Note: the PDK is modified. The flow below ran on ASAP7 with modified .lib files, in which the cells' delays, pin capacitances and power were randomly rescaled. The results are therefore not those of the original ASAP7. The other PDK files (.lef, .gds, wire RC) are unchanged.

## src/rtl/ttl_sync_updown_counter_pkg.sv

```systemverilog
// Shared constants for the LS counter family: default LS delays,
// next-state op codes and parameter range checks.
package ttl_sync_updown_counter_pkg;

   localparam int LS_TPLH_MIN  = 0;
   localparam int LS_TPLH_TYP  = 13;
   localparam int LS_TPLH_MAX  = 24;
   localparam int LS_TPHL_MIN  = 0;
   localparam int LS_TPHL_TYP  = 18;
   localparam int LS_TPHL_MAX  = 27;
   localparam int LS_TPLHR_MIN = 0;
   localparam int LS_TPLHR_TYP = 20;
   localparam int LS_TPLHR_MAX = 35;
   localparam int LS_TPHLR_MIN = 0;
   localparam int LS_TPHLR_TYP = 18;
   localparam int LS_TPHLR_MAX = 35;

   typedef enum logic [1:0] {
      OP_HOLD,
      OP_COUNT,
      OP_LOAD,
      OP_RST
   } cnt_op_e;

   function automatic bit modulus_ok(input int width, input int modulus);
      return (width >= 1) && (width < 31) &&
             (modulus >= 2) && (modulus <= (1 << width));
   endfunction

   function automatic bit delays_ok(input int mn, input int ty, input int mx);
      return (mn >= 0) && (mn <= ty) && (ty <= mx);
   endfunction

endpackage

```

## src/rtl/ttl_cnt_next.sv

```systemverilog
// Combinational next-state for a modulo-N up/down counter.
// Shared by the synchronous and the '190/'191-style models.
module ttl_cnt_next
   import ttl_sync_updown_counter_pkg::*;
#(
   parameter int WIDTH   = 4,
   parameter int MODULUS = 16
) (
   input  logic [WIDTH-1:0] cnt,
   input  logic             up,
   output logic [WIDTH-1:0] nxt,
   output logic             term
);

   // One extra bit keeps MODULUS = 2**WIDTH free of wrap artefacts.
   localparam logic [WIDTH:0] LAST = (WIDTH+1)'(MODULUS - 1);

   logic [WIDTH:0] ext;

   assign ext = {1'b0, cnt};

   always_comb begin
      nxt = cnt;
      unique case (1'b1)
         up && (ext >= LAST):  nxt = '0;
         up && (ext < LAST):   nxt = WIDTH'(ext + 1'b1);
         !up && (ext == '0):   nxt = WIDTH'(LAST);
         default:              nxt = WIDTH'(ext - 1'b1);
      endcase
   end

   assign term = up ? (ext == LAST) : (ext == '0);

endmodule

```

## src/rtl/ttl_sync_updown_counter.sv

```systemverilog
// Synchronous up/down counter ('160/'161/'163/'168/'169 class).
// Define LSTTL_CNT_TIMING_EN to drive q/rco through LS delays.
module ttl_sync_updown_counter
   import ttl_sync_updown_counter_pkg::*;
#(
   parameter int WIDTH     = 4,
   parameter int MODULUS   = 16,
   parameter int tPLH_min  = LS_TPLH_MIN,
   parameter int tPLH_typ  = LS_TPLH_TYP,
   parameter int tPLH_max  = LS_TPLH_MAX,
   parameter int tPHL_min  = LS_TPHL_MIN,
   parameter int tPHL_typ  = LS_TPHL_TYP,
   parameter int tPHL_max  = LS_TPHL_MAX,
   parameter int tPLHR_min = LS_TPLHR_MIN,
   parameter int tPLHR_typ = LS_TPLHR_TYP,
   parameter int tPLHR_max = LS_TPLHR_MAX,
   parameter int tPHLR_min = LS_TPHLR_MIN,
   parameter int tPHLR_typ = LS_TPHLR_TYP,
   parameter int tPHLR_max = LS_TPHLR_MAX
) (
   input  logic             clk,
   input  logic             rst,
   input  logic             load_n,
   input  logic [WIDTH-1:0] d,
   input  logic             ep,
   input  logic             et,
   input  logic             up,
   output logic [WIDTH-1:0] q,
   output logic             rco
);

   if (!modulus_ok(WIDTH, MODULUS) ||
       !delays_ok(tPLH_min, tPLH_typ, tPLH_max) ||
       !delays_ok(tPHL_min, tPHL_typ, tPHL_max) ||
       !delays_ok(tPLHR_min, tPLHR_typ, tPLHR_max) ||
       !delays_ok(tPHLR_min, tPHLR_typ, tPHLR_max)) begin : g_bad_param
      $error("ttl_sync_updown_counter: bad WIDTH/MODULUS/delay parameters");
   end

   logic [WIDTH-1:0] cnt;
   logic [WIDTH-1:0] nxt;
   logic             term;
   logic             rco_i;
   cnt_op_e          op;

   ttl_cnt_next #(
      .WIDTH   (WIDTH),
      .MODULUS (MODULUS)
   ) u_next (
      .cnt  (cnt),
      .up   (up),
      .nxt  (nxt),
      .term (term)
   );

   always_comb begin
      op = OP_HOLD;
      if (rst)
         op = OP_RST;
      else if (!load_n)
         op = OP_LOAD;
      else if (ep && et)
         op = OP_COUNT;
   end

   // No power-up value: cnt stays X until the first reset or load.
   always_ff @(posedge clk) begin
      unique case (op)
         OP_RST:   cnt <= '0;
         OP_LOAD:  cnt <= d;
         OP_COUNT: cnt <= nxt;
         default:  cnt <= cnt;
      endcase
   end

   assign rco_i = et & term;

`ifdef LSTTL_CNT_TIMING_EN
   assign #(tPLH_min:tPLH_typ:tPLH_max, tPHL_min:tPHL_typ:tPHL_max)
      q = cnt;
   assign #(tPLHR_min:tPLHR_typ:tPLHR_max, tPHLR_min:tPHLR_typ:tPHLR_max)
      rco = rco_i;
`else
   assign q   = cnt;
   assign rco = rco_i;
`endif

endmodule
```

## config.mk

```make
export PLATFORM = asap7
export DESIGN_NAME = ttl_sync_updown_counter
export DESIGN_NICKNAME = d
export VERILOG_FILES = /design/src/rtl/ttl_sync_updown_counter_pkg.sv /design/src/rtl/ttl_cnt_next.sv /design/src/rtl/ttl_sync_updown_counter.sv
export SDC_FILE = /design/constraint.sdc
export NUM_CORES = 1
export LEC_CHECK = 0
export CAP_MARGIN = 10
export CORE_UTILIZATION = 30
export CORNER = WC
export CTS_BUF_LIST = BUFx4_ASAP7_75t_R
export DETAILED_ROUTE_END_ITERATION = 8
export DONT_BUFFER_PORTS = 1
export PLACE_DENSITY = 0.48
export SKIP_CTS_REPAIR_TIMING = 1
export SLEW_MARGIN = 20
export SYNTH_ARGS = -nofsm -noshare
export SYNTH_HDL_FRONTEND = slang
export SYNTH_SLANG_ARGS = --single-unit
export WC_NLDM_LIB_FILES = /design/modified/asap7sc7p5t_AO_RVT_SS_nldm_211120.lib /design/modified/asap7sc7p5t_INVBUF_RVT_SS_nldm_220122.lib /design/modified/asap7sc7p5t_OA_RVT_SS_nldm_211120.lib /design/modified/asap7sc7p5t_SIMPLE_RVT_SS_nldm_211120.lib /design/modified/asap7sc7p5t_SEQ_RVT_SS_nldm_220123.lib
```

## constraint.sdc

```tcl
# times in ps, capacitances in fF
create_clock -name clk -period 580 [get_ports clk]
set_clock_uncertainty 10 [all_clocks]
set_input_delay 174 -clock clk [delete_from_list [all_inputs] [get_ports clk]]
set_output_delay 174 -clock clk [all_outputs]
set_load 2 [all_outputs]
```

## asap7_excerpts/config.mk

```make
# Some lines of asap7/config.mk
# The design's config.mk overrides what is set with ?=.
export DONT_USE_CELLS          = *x1p*_ASAP7* *xp*_ASAP7*
export DONT_USE_CELLS          += SDF* ICG*
export IO_PLACER_H             ?= M4
export IO_PLACER_V             ?= M5
export MIN_ROUTING_LAYER       ?= M2
export MIN_CLK_ROUTING_LAYER   ?= M4
export MAX_ROUTING_LAYER       ?= M7
```

## asap7_excerpts/tech.lef

```lef
# Some lines of asap7/lef/asap7_tech_1x_201209.lef
LAYER M1
  TYPE ROUTING ;
  DIRECTION VERTICAL ;
  PITCH 0.036 ;
  WIDTH 0.018 ;
END M1
LAYER M2
  TYPE ROUTING ;
  DIRECTION HORIZONTAL ;
  WIDTH 0.018 ;
  PITCH 0.045 0.036 ;
END M2
LAYER M3
  TYPE ROUTING ;
  DIRECTION VERTICAL ;
  PITCH 0.036 ;
  WIDTH 0.018 ;
END M3
LAYER M4
  TYPE ROUTING ;
  DIRECTION HORIZONTAL ;
  PITCH 0.048 ;
  WIDTH 0.024 ;
END M4
LAYER M5
  TYPE ROUTING ;
  DIRECTION VERTICAL ;
  PITCH 0.048 ;
  WIDTH 0.024 ;
END M5
LAYER M6
  TYPE ROUTING ;
  DIRECTION HORIZONTAL ;
  PITCH 0.064 ;
  WIDTH 0.032 ;
END M6
LAYER M7
  TYPE ROUTING ;
  DIRECTION VERTICAL ;
  PITCH 0.064 ;
  WIDTH 0.032 ;
  TYPE ROUTING ;
  DIRECTION VERTICAL ;
END M7
# Some lines of asap7/lef/asap7sc7p5t_28_R_1x_220121a.lef
SITE asap7sc7p5t
  CLASS CORE ;
  SIZE 0.054 BY 0.270 ;
END asap7sc7p5t
```

## asap7_excerpts/setRC.tcl

```tcl
# Some lines of asap7/setRC.tcl
# Resistance in kohm and capacitance in fF, per um of wire. Final timing uses extracted values instead.
set_layer_rc -layer M2 -resistance 4.62311E-02 -capacitance 1.84542E-01
set_layer_rc -layer M3 -resistance 3.63251E-02 -capacitance 1.53955E-01
set_layer_rc -layer M4 -resistance 2.03083E-02 -capacitance 1.89434E-01
set_layer_rc -layer M5 -resistance 1.93005E-02 -capacitance 1.71593E-01
set_layer_rc -layer M6 -resistance 1.18619E-02 -capacitance 1.76146E-01
set_layer_rc -layer M7 -resistance 1.25311E-02 -capacitance 1.47030E-01
set_wire_rc -signal -resistance 3.23151E-02 -capacitance 1.73323E-01
set_wire_rc -clock -resistance 5.13971E-02 -capacitance 1.44549E-01
```

## asap7_excerpts/modified/cells.lib

```liberty
/* modified .lib (not the original values) */
/* An excerpt, not the whole library; the values are the modified ones that the flow read. It holds,
   for a selection of cell families, the type with the most instances after synthesis of run 1. It
   also covers part of the worst setup path after layout of run 1. Delay tables are given for some
   arcs of that path, cut to the rows and columns near its slews and loads. Where several tables fit
   an arc's edges, the slowest sets its delay; tables that set no delay on this path are left out.
   The other tables are samples, cut to their first index points. All files have the units and
   conditions of the first. Everything else is left out. */
/* /design/modified/asap7sc7p5t_AO_RVT_SS_nldm_211120.lib (modified) */
library (asap7sc7p5t_AO_RVT_SS_nldm_211120) {
  delay_model : table_lookup;
  capacitive_load_unit (1,ff);
  leakage_power_unit : "1pW";
  time_unit : "1ps";
  voltage_unit : "1V";
  nom_voltage : 0.63;
  lu_table_template (delay_template_7x7_x1) {
    variable_1 : input_net_transition;
    variable_2 : total_output_net_capacitance;
  }
  power_lut_template (power_template_7x7_x1) {
    variable_1 : input_transition_time;
    variable_2 : total_output_net_capacitance;
  }
  cell (AO21x1_ASAP7_75t_R) {
    area : 0.08748;
    leakage_power () {
      value : 1164.77;
    }
    pin (Y) {
      direction : output;
      function : "(A1 * A2) + (B)";
      timing () {
        related_pin : "B";
        timing_sense : positive_unate;
        timing_type : combinational;
        when : "(!A1 * A2)";
        cell_rise (delay_template_7x7_x1) {
          index_1 ("10, 20");
          index_2 ("0.72, 1.44");
          values ( \
            "18.689, 22.976", \
            "21.7531, 26.0363" \
          );
        }
      }
      internal_power () {
        related_pin : "B";
        when : "(!A1 * !A2)";
        rise_power (power_template_7x7_x1) {
          index_1 ("5, 10, 20");
          index_2 ("0.72, 1.44, 2.88");
          values ( \
            "0.0842187, 0.0869815, 0.0890929", \
            "0.0817792, 0.0846489, 0.0869598", \
            "0.0772939, 0.079833, 0.082708" \
          );
        }
      }
    }
    pin (A1) {
      direction : input;
      capacitance : 0.473346;
    }
    pin (A2) {
      direction : input;
      capacitance : 0.485992;
    }
    pin (B) {
      direction : input;
      capacitance : 0.48681;
    }
  }
}
/* /design/modified/asap7sc7p5t_INVBUF_RVT_SS_nldm_220122.lib (modified) */
library (asap7sc7p5t_INVBUF_RVT_SS_nldm_211120) {
  lu_table_template (delay_template_7x7_x1) {
    variable_1 : input_net_transition;
    variable_2 : total_output_net_capacitance;
  }
  power_lut_template (power_template_7x7_x1) {
    variable_1 : input_transition_time;
    variable_2 : total_output_net_capacitance;
  }
  cell (BUFx6f_ASAP7_75t_R) {
    area : 0.1458;
    leakage_power () {
      value : 6958.98;
    }
    pin (Y) {
      direction : output;
      function : "A";
      timing () {
        related_pin : "A";
        timing_sense : positive_unate;
        timing_type : combinational;
        cell_rise (delay_template_7x7_x1) {
          index_1 ("5, 10");
          index_2 ("2.88, 5.76");
          values ( \
            "20.9442, 24.8077", \
            "22.8841, 26.8135" \
          );
        }
      }
      internal_power () {
        related_pin : "A";
        rise_power (power_template_7x7_x1) {
          index_1 ("5, 10");
          index_2 ("2.88, 5.76, 11.52");
          values ( \
            "0.330462, 0.344526, 0.357674", \
            "0.326592, 0.340371, 0.353688" \
          );
        }
      }
    }
    pin (A) {
      direction : input;
      capacitance : 1.08566;
    }
  }
  cell (INVx1_ASAP7_75t_R) {
    area : 0.04374;
    leakage_power () {
      value : 883.947;
    }
    pin (Y) {
      direction : output;
      function : "!A";
      timing () {
        related_pin : "A";
        timing_sense : negative_unate;
        timing_type : combinational;
        cell_rise (delay_template_7x7_x1) {
          index_1 ("20, 40");
          index_2 ("0.72, 1.44");
          values ( \
            "15.21, 20.0288", \
            "20.1677, 26.8262" \
          );
        }
      }
    }
    pin (A) {
      direction : input;
      capacitance : 0.451437;
    }
  }
}
/* /design/modified/asap7sc7p5t_OA_RVT_SS_nldm_211120.lib (modified) */
library (asap7sc7p5t_OA_RVT_SS_nldm_211120) {
  lu_table_template (delay_template_7x7_x1) {
    variable_1 : input_net_transition;
    variable_2 : total_output_net_capacitance;
  }
  cell (OA21x2_ASAP7_75t_R) {
    area : 0.10206;
    leakage_power () {
      value : 2021.5;
    }
    pin (Y) {
      direction : output;
      function : "(A1 * B) + (A2 * B)";
      timing () {
        related_pin : "A1";
        timing_sense : positive_unate;
        timing_type : combinational;
        cell_rise (delay_template_7x7_x1) {
          index_1 ("5, 10");
          index_2 ("1.44, 2.88, 5.76");
          values ( \
            "36.2368, 43.1994, 55.3519", \
            "38.0741, 45.0463, 57.2028" \
          );
        }
      }
    }
    pin (A1) {
      direction : input;
      capacitance : 0.415534;
    }
    pin (A2) {
      direction : input;
      capacitance : 0.439768;
    }
    pin (B) {
      direction : input;
      capacitance : 0.430602;
    }
  }
}
/* /design/modified/asap7sc7p5t_SIMPLE_RVT_SS_nldm_211120.lib (modified) */
library (asap7sc7p5t_SIMPLE_RVT_SS_nldm_211120) {
  lu_table_template (delay_template_7x7_x1) {
    variable_1 : input_net_transition;
    variable_2 : total_output_net_capacitance;
  }
  cell (AND2x2_ASAP7_75t_R) {
    area : 0.08748;
    leakage_power () {
      value : 1829.35;
    }
    pin (Y) {
      direction : output;
      function : "(A * B)";
      timing () {
        related_pin : "B";
        timing_sense : positive_unate;
        timing_type : combinational;
        cell_rise (delay_template_7x7_x1) {
          index_1 ("10, 20");
          index_2 ("1.44, 2.88");
          values ( \
            "40.3134, 48.041", \
            "44.6929, 52.3993" \
          );
        }
      }
    }
    pin (A) {
      direction : input;
      capacitance : 0.416171;
    }
    pin (B) {
      direction : input;
      capacitance : 0.456061;
    }
  }
  cell (NAND2x1_ASAP7_75t_R) {
    area : 0.08748;
    leakage_power () {
      value : 989.303;
    }
    pin (Y) {
      direction : output;
      function : "(!A) + (!B)";
      timing () {
        related_pin : "A";
        timing_sense : negative_unate;
        timing_type : combinational;
        cell_rise (delay_template_7x7_x1) {
          index_1 ("5, 10, 20");
          index_2 ("0.72, 1.44");
          values ( \
            "20.5308, 27.0409", \
            "22.786, 29.3519", \
            "27.6382, 34.1643" \
          );
        }
      }
    }
    pin (A) {
      direction : input;
      capacitance : 0.776915;
    }
    pin (B) {
      direction : input;
      capacitance : 0.776533;
    }
  }
  cell (NOR3x1_ASAP7_75t_R) {
    area : 0.16038;
    leakage_power () {
      value : 1231.5;
    }
    pin (Y) {
      direction : output;
      function : "(!A * !B * !C)";
      timing () {
        related_pin : "A";
        timing_sense : negative_unate;
        timing_type : combinational;
        cell_rise (delay_template_7x7_x1) {
          index_1 ("5, 10");
          index_2 ("0.72, 1.44");
          values ( \
            "10.1443, 13.6595", \
            "10.9223, 14.4755" \
          );
        }
      }
    }
    pin (A) {
      direction : input;
      capacitance : 1.07589;
    }
    pin (B) {
      direction : input;
      capacitance : 1.04291;
    }
    pin (C) {
      direction : input;
      capacitance : 1.00366;
    }
  }
  cell (OR4x2_ASAP7_75t_R) {
    area : 0.11664;
    leakage_power () {
      value : 1685.02;
    }
    pin (Y) {
      direction : output;
      function : "(A) + (B) + (C) + (D)";
    }
    pin (A) {
      direction : input;
      capacitance : 0.425352;
    }
    pin (B) {
      direction : input;
      capacitance : 0.390981;
    }
    pin (C) {
      direction : input;
      capacitance : 0.389155;
    }
    pin (D) {
      direction : input;
      capacitance : 0.402929;
    }
  }
  cell (OR5x1_ASAP7_75t_R) {
    area : 0.11664;
    pin (Y) {
      direction : output;
      function : "(A) + (B) + (C) + (D) + (E)";
      timing () {
        related_pin : "D";
        timing_sense : positive_unate;
        timing_type : combinational;
        cell_fall (delay_template_7x7_x1) {
          index_1 ("80, 160");
          index_2 ("0.72, 1.44");
          values ( \
            "80.7682, 87.7827", \
            "88.1759, 95.481" \
          );
        }
      }
    }
    pin (A) {
      direction : input;
      capacitance : 0.371955;
    }
    pin (B) {
      direction : input;
      capacitance : 0.334749;
    }
    pin (C) {
      direction : input;
      capacitance : 0.333559;
    }
    pin (D) {
      direction : input;
      capacitance : 0.334545;
    }
    pin (E) {
      direction : input;
      capacitance : 0.363186;
    }
  }
  cell (XNOR2x2_ASAP7_75t_R) {
    area : 0.16038;
    leakage_power () {
      value : 3968.75;
    }
    pin (Y) {
      direction : output;
      function : "(A * B) + (!A * !B)";
      timing () {
        related_pin : "A";
        timing_sense : positive_unate;
        timing_type : combinational;
        when : "B";
        cell_rise (delay_template_7x7_x1) {
          index_1 ("5, 10, 20");
          index_2 ("1.44, 2.88, 5.76");
          values ( \
            "36.7375, 43.5174, 55.232", \
            "38.2622, 45.0445, 56.7601", \
            "41.2671, 48.037, 59.7563" \
          );
        }
      }
    }
    pin (A) {
      direction : input;
      capacitance : 0.811972;
    }
    pin (B) {
      direction : input;
      capacitance : 0.772912;
    }
  }
}
/* /design/modified/asap7sc7p5t_SEQ_RVT_SS_nldm_220123.lib (modified) */
library (asap7sc7p5t_SEQ_RVT_SS_nldm_220123) {
  lu_table_template (delay_template_7x7) {
    variable_1 : input_net_transition;
    variable_2 : total_output_net_capacitance;
  }
  power_lut_template (passive_power_template_7x1) {
    variable_1 : input_transition_time;
  }
  cell (DFFHQNx1_ASAP7_75t_R) {
    area : 0.2916;
    leakage_power () {
      value : 3274.17;
    }
    pin (QN) {
      direction : output;
      function : "IQN";
      timing () {
        related_pin : "CLK";
        timing_sense : non_unate;
        timing_type : rising_edge;
        cell_fall (delay_template_7x7) {
          index_1 ("5, 10, 20, 40");
          index_2 ("5.76, 11.52");
          values ( \
            "112.65, 144.785", \
            "114.532, 146.662", \
            "118.257, 150.331", \
            "125.296, 157.427" \
          );
        }
      }
    }
    pin (CLK) {
      direction : input;
      capacitance : 0.330512;
      internal_power () {
        when : "(!D * !QN)";
        fall_power (passive_power_template_7x1) {
          index_1 ("5, 10");
          values ( \
            "0.618284, 0.615403" \
          );
        }
      }
    }
    pin (D) {
      direction : input;
      capacitance : 0.388297;
    }
    ff (IQN,IQNN) {
      clocked_on : "CLK";
      next_state : "!D";
    }
  }
}
```

The following results are with the modified .lib, not the original.
; ---- The excerpt's cells in the synthesized netlist of run 1
[synth_cell_usage]
columns = lib_cell, n, total_area_um2
row1 = AO21x1, 6, 0.525
row2 = INVx1, 5, 0.219
row3 = DFFHQNx1, 4, 1.166
row4 = OA21x2, 4, 0.408
row5 = NAND2x1, 4, 0.350
row6 = BUFx6f, 3, 0.437
row7 = AND2x2, 3, 0.262
row8 = OR4x2, 2, 0.233
row9 = NOR3x1, 1, 0.160
row10 = XNOR2x2, 1, 0.160
row11 = OR5x1, 1, 0.117
row12 = types not in the excerpt (14), 21, 2.202
row13 = all cells, 55, 6.240

; ---- Slew, load and delay along the final worst setup path of run 1
; With extracted wires. A load is pins plus wire; the timer also models wire resistance, so a delay can differ from the table's value at that load.
[layout_launch]
kind = register to output
launch_clock_arrival_ps = 63.2
[layout_path_arcs]
columns = lib_cell, pins, edge_in_out, input_wire_delay_ps, input_transition_ps, fanout, load_cap_fF, cell_delay_ps, out_arrival_ps
row1 = DFFHQNx1, CLK->QN, rise->fall, 0.0, 14.7, 9, 5.79, 116.0, 179.2
row2 = OR5x1, D->Y, fall->fall, 0.7, 86.5, 2, 1.28, 86.7, 266.6
row3 = INVx1, A->Y, fall->rise, 0.1, 32.6, 1, 0.55, 16.9, 283.7
row4 = AO21x1, B->Y, rise->rise, 0.0, 18.5, 1, 0.58, 20.5, 304.2
row5 = AND2x2, B->Y, rise->rise, 0.1, 15.1, 1, 2.18, 46.4, 350.7
[layout_path_end]
arrival_time_ps = 350.8
required_time_ps = 396.0
slack_ps = 45.2

The following results are with the modified .lib, not the original.
==> out/metrics.csv, run 1 <==
metric,value,unit
CTS buffer count,3,
per-cell routed wire length,1.337,um
IO buf count,0,
"Arr. time, crit path",351,ps
Initial Utilization,0.3223,
Critical Path End Type,output port,
leading area contributor after synthesis,DFFHQNx1,
Final ANT Viol Nets,0,
Mean Syn Cell Area,0.1135,um^2
WL M2,38,um
CTS tree,built,
CTS HTree Levels,1,
placed cell count,83,
Pleak,68.89,nW
Post-Syn Instances,55,
final core utilization,0.3592,
Crit Path Max Fanout,9,
Detailed Place HPWL,91.80,um
I/O pins,15,
"delay-heaviest family, CP",simple AND/OR/NAND/NOR gates,
mapped cell area,6.240,um^2
status,"complete, no violations",
setup violation total in the final timing report,0,
core box area,19.36,um^2
global route overflow,0,
clk sinks,4,
"Cell Chain, Critical Path",OR5x1 > INVx1 > AO21x1 > AND2x2,
vias in the first global route,490,
worst min-delay path category,in -> reg,
synthesized flop and latch total,4,
"Seq/Total Area, Yosys",0.1869,
largest net degree at the start of global routing,10,
CP bufs+invs,1,
Clock Path Buffers,2,
Die X,6.560,um
period utilisation layout,0.9221,
Final Hold Viols,0,
die area,43.03,um^2
post-synthesis async set-or-reset flop share,0,
Yosys top cell area share,0.1869,
setup TNS,0,ps
post-synth cell types,25,
CP max stage delay,116,ps
RSZ-0062 raised after global routing,no,
M3 wire length,49,um
Finished Layout Cells,86,
Routed Wire Length,115,um
CP Class,reg -> out,
top-count cell post-synth,AO21x1,
routed vias/inst,5.570,
Max-Cap Viols,0,
Final nets,66,
synth cell count leaders,"AO21x1, INVx1, DFFHQNx1, NAND2x1, OA21x2",
"Primary FF master, synth",DFFHQNx1,
ANT cells,0,
Total Routing Usage GR,0.03598,
pwr dens,3840,mW/mm^2
router iterations before antenna repair,2,
Worst Tran Pin Value,104.0,ps
syn_nets,65,
maximum clock rate,1870,MHz
crit path launch type,flop,
top post-synthesis cells by area,"DFFHQNx1, AO21x1, BUFx6f",
Worst VDD drop,1.026,mV
WL M4,11,um
Iteration-0 DRC Markers,6,
vias,479,
global-route wire length before repair,189,um
CP max stage cell,DFFHQNx1,
Max transition margin,0.6750,
Final Critical Period,534.8,ps
synth warn,1,
CTS root buffer,BUFx4,
WP data required,396,ps
drt drc,0,
share of cells above drive strength 1,0.4444,
Slew Limit Fails,0,
num rows,16,
area delta synth->final,11.45,%
Clock Pin Slew Worst Setup and Hold Paths,15,ps
DIE HEIGHT,6.560,um
max reg flops,4,
Skew-Pair Late Insertion Delay,63,ps
GP Congestion,0.4662,
cell families after synthesis:
logic type | count (synthesis) | synth area share
AO/OA/AOI/OAI | 18 | 0.2991
XOR/XNOR | 2 | 0.05140
buffers and inverters | 13 | 0.1636
flip-flops | 4 | 0.1869
AND/OR/NAND/NOR | 18 | 0.2991
stage by stage:
step           power (mW)  setup slack (ps)  area [um^2]  hold WS, ps
2_1_floorplan     0.01928             64.69        6.240        112.2
6_report          0.02671             45.16        6.955        114.2
3_3_place_gp      0.01883             56.01        6.648        130.8
4_1_cts           0.02691             45.42        6.955        113.6
3_5_place_dp      0.01871             57.82        6.648        128.1
5_1_grt           0.02773             36.19        6.955        113.4
worst paths after layout:
kind	from	to	slack, ps	cells after the start
setup / recovery	q[2]	rco	45	4
setup reg to reg	q[2]	q[2]	186	4
hold / removal	d[1]	q[1]	114	2
hold reg to reg	q[1]	q[1]	132	2
cell type report:
type | instances | area [um^2]
well taps | 32 | 0.9331
multi-input cells | 38 | 4.053
inverters | 9 | 0.4957
clock buffers | 3 | 0.3062
fillers | 102 | 12.41
flip-flops and latches | 4 | 1.166
layout by cell type (no fill, tap or decap):
master,n
AO21x1,6
INVx1,5
OA21x2,4
NAND2x1,4
DFFHQNx1,4
AND2x2,3
OA211x2,3
BUFx4,3
INVx2,2
AND4x2,2
AOI21x1,2
OR3x1,2
OR4x2,2
OAI21x1,2
INVx3,1
INVx4,1
OR5x1,1
AND2x4,1
AND3x1,1
NOR3x1,1
AND4x1,1
XOR2x2,1
AO32x1,1
XNOR2x2,1
per-layer routing:
metal | share of wire | vias up | track usage
M1 | - | 190 | -
M2 | 0.33 | 245 | 0.06432
M3 | 0.43 | 30 | 0.06410
M4 | 0.096 | 14 | 0.01683
M5 | 0.13 | 0 | 0.03448
M6 | 0 | 0 | 0
M7 | 0 | - | 0
power breakdown:
part	total [mW]	internal, mW	leakage [nW]	switching [mW]
sequential	0.0112	0.00992	12.0	0.00128
combinational	0.00732	0.00458	50.8	0.00269
clock	0.00818	0.00603	6.09	0.00214
total	0.0267	0.0205	68.9	0.00611
Note: power is estimated with default switching activity, not from simulation.
==> inputs of run 2 (changes only) <==
--- a/config.mk
+++ b/config.mk
@@ -8,7 +8,7 @@
 export CAP_MARGIN = 10
 export CORE_UTILIZATION = 30
 export CORNER = WC
-export CTS_BUF_LIST = BUFx4_ASAP7_75t_R
+export CTS_BUF_LIST = BUFx8_ASAP7_75t_R BUFx16f_ASAP7_75t_R
 export DETAILED_ROUTE_END_ITERATION = 8
 export DONT_BUFFER_PORTS = 1
 export PLACE_DENSITY = 0.48
==> constraint.sdc (replaced) <==
# times in ps, capacitances in fF
create_clock -name clk -period 640 [get_ports clk]
set_clock_uncertainty 10 [all_clocks]
set_input_delay 192 -clock clk [delete_from_list [all_inputs] [get_ports clk]]
set_output_delay 192 -clock clk [all_outputs]
set_load 2 [all_outputs]
The following results are with the modified .lib, not the original.
==> out/metrics.csv, run 2 (same netlist as run 1, synthesis figures left out) <==
metric,value,unit,change
vias,459,,-4.2%
CTS root buffer,BUFx8,,
Reg-to-Reg Start,q[2],,
Final ANT Viol Nets,0,,unchanged
maximum clock rate,1787,MHz,
Critical Path End Type,output port,,
pwr dens,4121,mW/mm^2,+7.3%
setup violation total in the final timing report,0,,unchanged
Pleak,74.98,nW,+8.8%
vias in the first global route,473,,-3.5%
min-delay src,q[1],,
Total Routing Usage GR,0.03788,,+0.001900
GP Congestion,0.4704,,+0.90%
area delta synth->final,14.96,%,
most frequent cells in the layout,"AO21x1, INVx1, OA21x2, NAND2x1, DFFHQNx1",,
CTS buffer count,3,,unchanged
Worst VDD drop,1.478,mV,+44%
R2R setup slack,244,ps,+59 ps
die area,43.03,um^2,unchanged
reg2reg path depth,4,,unchanged
max reg flops,4,,unchanged
"most common cell after layout, fill and taps aside",AO21x1,,
Crit Path Max Fanout,7,,-2
Clock Power Share,0.431,,+0.125
Final nets,66,,unchanged
CP Class,in -> out,,
CTS HTree Levels,1,,unchanged
sequential power share,0.345,,-0.075
Clock Pin Slew Worst Setup and Hold Paths,13,ps,-2 ps
Skew-Pair Late Insertion Delay,58,ps,-5 ps
status,"complete, no violations",,
Internal Power,0.02352,mW,+15%
drt drc,0,,unchanged
sw frac,0.2019,,-0.02703
largest net degree at the start of global routing,10,,unchanged
Routed Wire Length,117,um,+1.7%
worst min-delay path category,reg -> reg,,
Clock Path Buffers,2,,unchanged
ANT cells,0,,unchanged
global-route wire length before repair,198,um,+4.8%
DIE HEIGHT,6.560,um,unchanged
Die X,6.560,um,unchanged
Detailed Place HPWL,94.10,um,+2.5%
Iteration-0 DRC Markers,0,,-6
setup TNS,0,ps,unchanged
Hold Crit Endpoint,q[1],,
Finished Layout Cells,86,,unchanged
clk sinks,4,,unchanged
Logic pwr share,0.225,,-0.049
placed cell count,83,,unchanged
global route overflow,0,,unchanged
Net Sw Power,0.005968,mW,-2.4%
router iterations before antenna repair,1,,-1
fillcell total,114,,+12%
core box area,19.36,um^2,unchanged
Hold Path Depth,2,,unchanged
period utilisation layout,0.8745,,
crit path launch type,input pin,,
share of cells above drive strength 1,0.4444,,unchanged
Final Critical Period,559.7,ps,
WP data required,438,ps,+42 ps
routed vias/inst,5.337,,-4.2%
Worst Tran Pin Value,107.3,ps,+3.249 ps
RSZ-0062 raised after global routing,no,,
CTS tree,built,,
Max transition margin,0.6648,,-0.01015
I/O pins,15,,unchanged
Slew Limit Fails,0,,unchanged
per-cell routed wire length,1.360,um,+1.7%
Max-Cap Viols,0,,unchanged
"Arr. time, crit path",358,ps,+7 ps
Initial Utilization,0.3223,,unchanged
num rows,16,,unchanged
IO buf count,0,,unchanged
Final Hold Viols,0,,unchanged
RR Endpoint,q[2],,
==> run 2: cell types whose count changed in the layout (fill, tap and decap cells not counted) <==
cell   delta
BUFx4     -3
BUFx8     +3
==> run 2: worst max-delay path by stage <==
stage	from	endpoint	slack (ps)	depth (start not counted)
final	up	rco	80	5
after global routing	up	rco	74	5
after floorplan	up	rco	89	5
after global placement	up	rco	80	5
after CTS	up	rco	80	5
after detailed placement	up	rco	81	5
==> run 2: power groups by stage <==
stage	logic [mW]	registers, mW	clock network [mW]
floorplan	0.00778	0.00971	0
global placement	0.00668	0.0104	0
detailed placement	0.00667	0.0103	0
CTS	0.00667	0.0102	0.0129
global route	0.00696	0.0103	0.0134
finish	0.00664	0.0102	0.0127
==> run 2: stage by stage <==
| stage | total power, mW | setup slack [ps] | util | area (um^2) | hold slack [ps] |
|---|---|---|---|---|---|
| after floorplan | 0.01748 | 88.69 | - | 6.240 | 112.2 |
| after global placement | 0.01705 | 80.22 | 0.3434 | 6.648 | 128.0 |
| after detailed placement | 0.01700 | 80.83 | 0.3434 | 6.648 | 129.5 |
| after CTS | 0.02976 | 79.62 | 0.3705 | 7.173 | 130.1 |
| after global routing | 0.03061 | 73.72 | 0.3705 | 7.173 | 136.8 |
| final | 0.02956 | 80.33 | 0.3705 | 7.173 | 128.6 |
==> run 2: worst max-delay path, cell delays in order <==
cell and delay (ps):
INVx4 6, OR5x1 75, INVx1 17, AO21x1 20, AND2x2 46
==> run 2: final cells by class <==
type / instances / area (um^2) / share of cell area
inverters: 9 / 0.4957 / 0.06911
clock buffers: 3 / 0.5249 / 0.07317
well taps: 32 / 0.9331 / 0.1301
flip-flops and latches: 4 / 1.166 / 0.1626
multi-input cells: 38 / 4.053 / 0.5650
==> run 2: per-layer routing <==
| metal | routed length [um] | vias up | track usage | share of wire |
|---|---|---|---|---|
| M7 | 0 | - | 0 | 0 |
| M1 | - | 190 | - | - |
| M6 | 0 | 0 | 0 | 0 |
| M4 | 8 | 15 | 0.01683 | 0.068 |
| M3 | 51 | 26 | 0.07014 | 0.44 |
| M2 | 42 | 228 | 0.07055 | 0.36 |
| M5 | 15 | 0 | 0.03043 | 0.13 |
==> inputs of run 3 (changes only) <==
==> constraint.sdc (replaced) <==
# times in ps, capacitances in fF
create_clock -name clk -period 540 [get_ports clk]
set_clock_uncertainty 10 [all_clocks]
set_input_delay 162 -clock clk [delete_from_list [all_inputs] [get_ports clk]]
set_output_delay 162 -clock clk [all_outputs]
set_load 2 [all_outputs]
The following results are with the modified .lib, not the original.
==> out/metrics.csv, run 3 (same netlist as run 1, synthesis figures left out) <==
metric,value,unit,change
most frequent cells in the layout,"AO21x1, INVx1, OA21x2, NAND2x1, DFFHQNx1",,
reg2reg path depth,6,,+2
GP Congestion,0.4826,,+2.6%
CTS root buffer,BUFx8,,
crit path launch type,flop,,
Iteration-0 DRC Markers,6,,+6
vias in the first global route,486,,+2.7%
Final Hold Viols,0,,unchanged
core box area,19.36,um^2,unchanged
drt drc,0,,unchanged
worst min-delay path category,in -> reg,,
"Arr. time, crit path",328,ps,-30 ps
R2R setup slack,140,ps,-104 ps
setup violation total in the final timing report,0,,unchanged
max reg flops,4,,unchanged
CTS buffer count,3,,unchanged
CP startpoint,q[2],,
setup TNS,0,ps,unchanged
Max transition margin,0.7329,,+0.06809
Die X,6.560,um,unchanged
Clock Pin Slew Worst Setup and Hold Paths,13,ps,about the same
Reg-to-Reg Start,q[2],,
Max-Cap Viols,0,,unchanged
largest net degree at the start of global routing,8,,-2
final core utilization,0.3840,,+0.01355
routed vias/inst,5.438,,+1.9%
CTS HTree Levels,1,,unchanged
router iterations before antenna repair,2,,+1
maximum clock rate,2002,MHz,
I/O pins,15,,unchanged
DIE HEIGHT,6.560,um,unchanged
CP Class,reg -> out,,
Clock Path Buffers,2,,unchanged
share of cells above drive strength 1,0.4737,,+0.02924
Final Critical Period,499.6,ps,
Initial Utilization,0.3223,,unchanged
status,"complete, no violations",,
Slew Limit Fails,0,,unchanged
RR Endpoint,q[2],,
setup ws final,40.39,ps,-39.94 ps
global-route wire length before repair,206,um,+4.0%
"most common cell after layout, fill and taps aside",AO21x1,,
RSZ-0062 raised after global routing,no,,
die area,43.03,um^2,unchanged
Worst Tran Pin Value,85.47,ps,-21.79 ps
clk sinks,4,,unchanged
Routed Wire Length,126,um,+7.7%
end of the critical path,rco,,
IO buf count,0,,unchanged
Total Routing Usage GR,0.03892,,+0.001040
ANT cells,0,,unchanged
Final ANT Viol Nets,0,,unchanged
period utilisation layout,0.9252,,
WP data required,368,ps,-70 ps
num rows,16,,unchanged
global route overflow,0,,unchanged
pwr dens,4788,mW/mm^2,+16%
Detailed Place HPWL,104.2,um,+11%
vias,484,,+5.4%
CTS tree,built,,
Final nets,69,,+4.5%
Skew-Pair Late Insertion Delay,58,ps,about the same
Crit Path Max Fanout,6,,-1
setup slack at placement,43.14,ps,-37.69 ps
Worst VDD drop,1.545,mV,+4.6%
Critical Path End Type,output port,,
Pleak,80.44,nW,+7.3%
area delta synth->final,19.16,%,
per-cell routed wire length,1.416,um,+4.1%
run 3: cell types whose count changed in the layout (fill, tap and decap cells not counted):
cell	before	now
BUFx3	0	3
run 3: how the worst min path moves through the flow:
stage          from   end  slack, ps  cells after the start
2_1_floorplan  q[1]  q[1]        112                      3
3_3_place_gp   q[1]  q[1]        135                      3
3_5_place_dp   q[1]  q[1]        130                      3
4_1_cts        d[1]  q[1]        108                      2
5_1_grt        d[1]  q[1]        110                      2
6_report       d[1]  q[1]        109                      2
run 3: final cells by class:
type	instances	area (um^2)
Clock buffer	3	0.5249
Fill cell	116	11.93
Inverter	9	0.4957
Multi-Input combinational cell	38	4.053
Sequential cell	4	1.166
Tap cell	32	0.9331
Timing Repair Buffer	3	0.2624
run 3: power breakdown:
part / internal (mW) / switching [mW] / total (mW)
Sequential: 0.0107 / 0.000711 / 0.0114
Combinational: 0.00539 / 0.00379 / 0.00923
Clock: 0.0123 / 0.00269 / 0.0150
Total: 0.0283 / 0.00718 / 0.0356
run 3: critical path, cell delays in order (launching register included):
cell      delay (ps)
DFFHQNx1         103
OR5x1             83
INVx1             16
AO21x1            20
AND2x2            46
run 3: stage by stage:
| stage | cells | hold slack [ps] | power, mW | instance area, um^2 |
|---|---|---|---|---|
| 5_1_grt | 89 | 110.4 | 0.03678 | 7.436 |
| 4_1_cts | 89 | 108.2 | 0.03585 | 7.436 |
| 3_3_place_gp | 86 | 135.1 | 0.02091 | 6.911 |
| 3_5_place_dp | 86 | 129.9 | 0.02080 | 6.911 |
| 6_report | 89 | 108.6 | 0.03560 | 7.436 |
| 2_1_floorplan | 55 | 112.2 | 0.02070 | 6.240 |
run 3: metal layers:
layer / GRT usage / up-vias / routed length (um)
M5: 0.02637 / 0 / 11
M6: 0 / 0 / 0
M3: 0.07692 / 25 / 60
M2: 0.07149 / 252 / 43
M1: - / 196 / -
M4: 0.01683 / 11 / 11
M7: 0 / - / 0
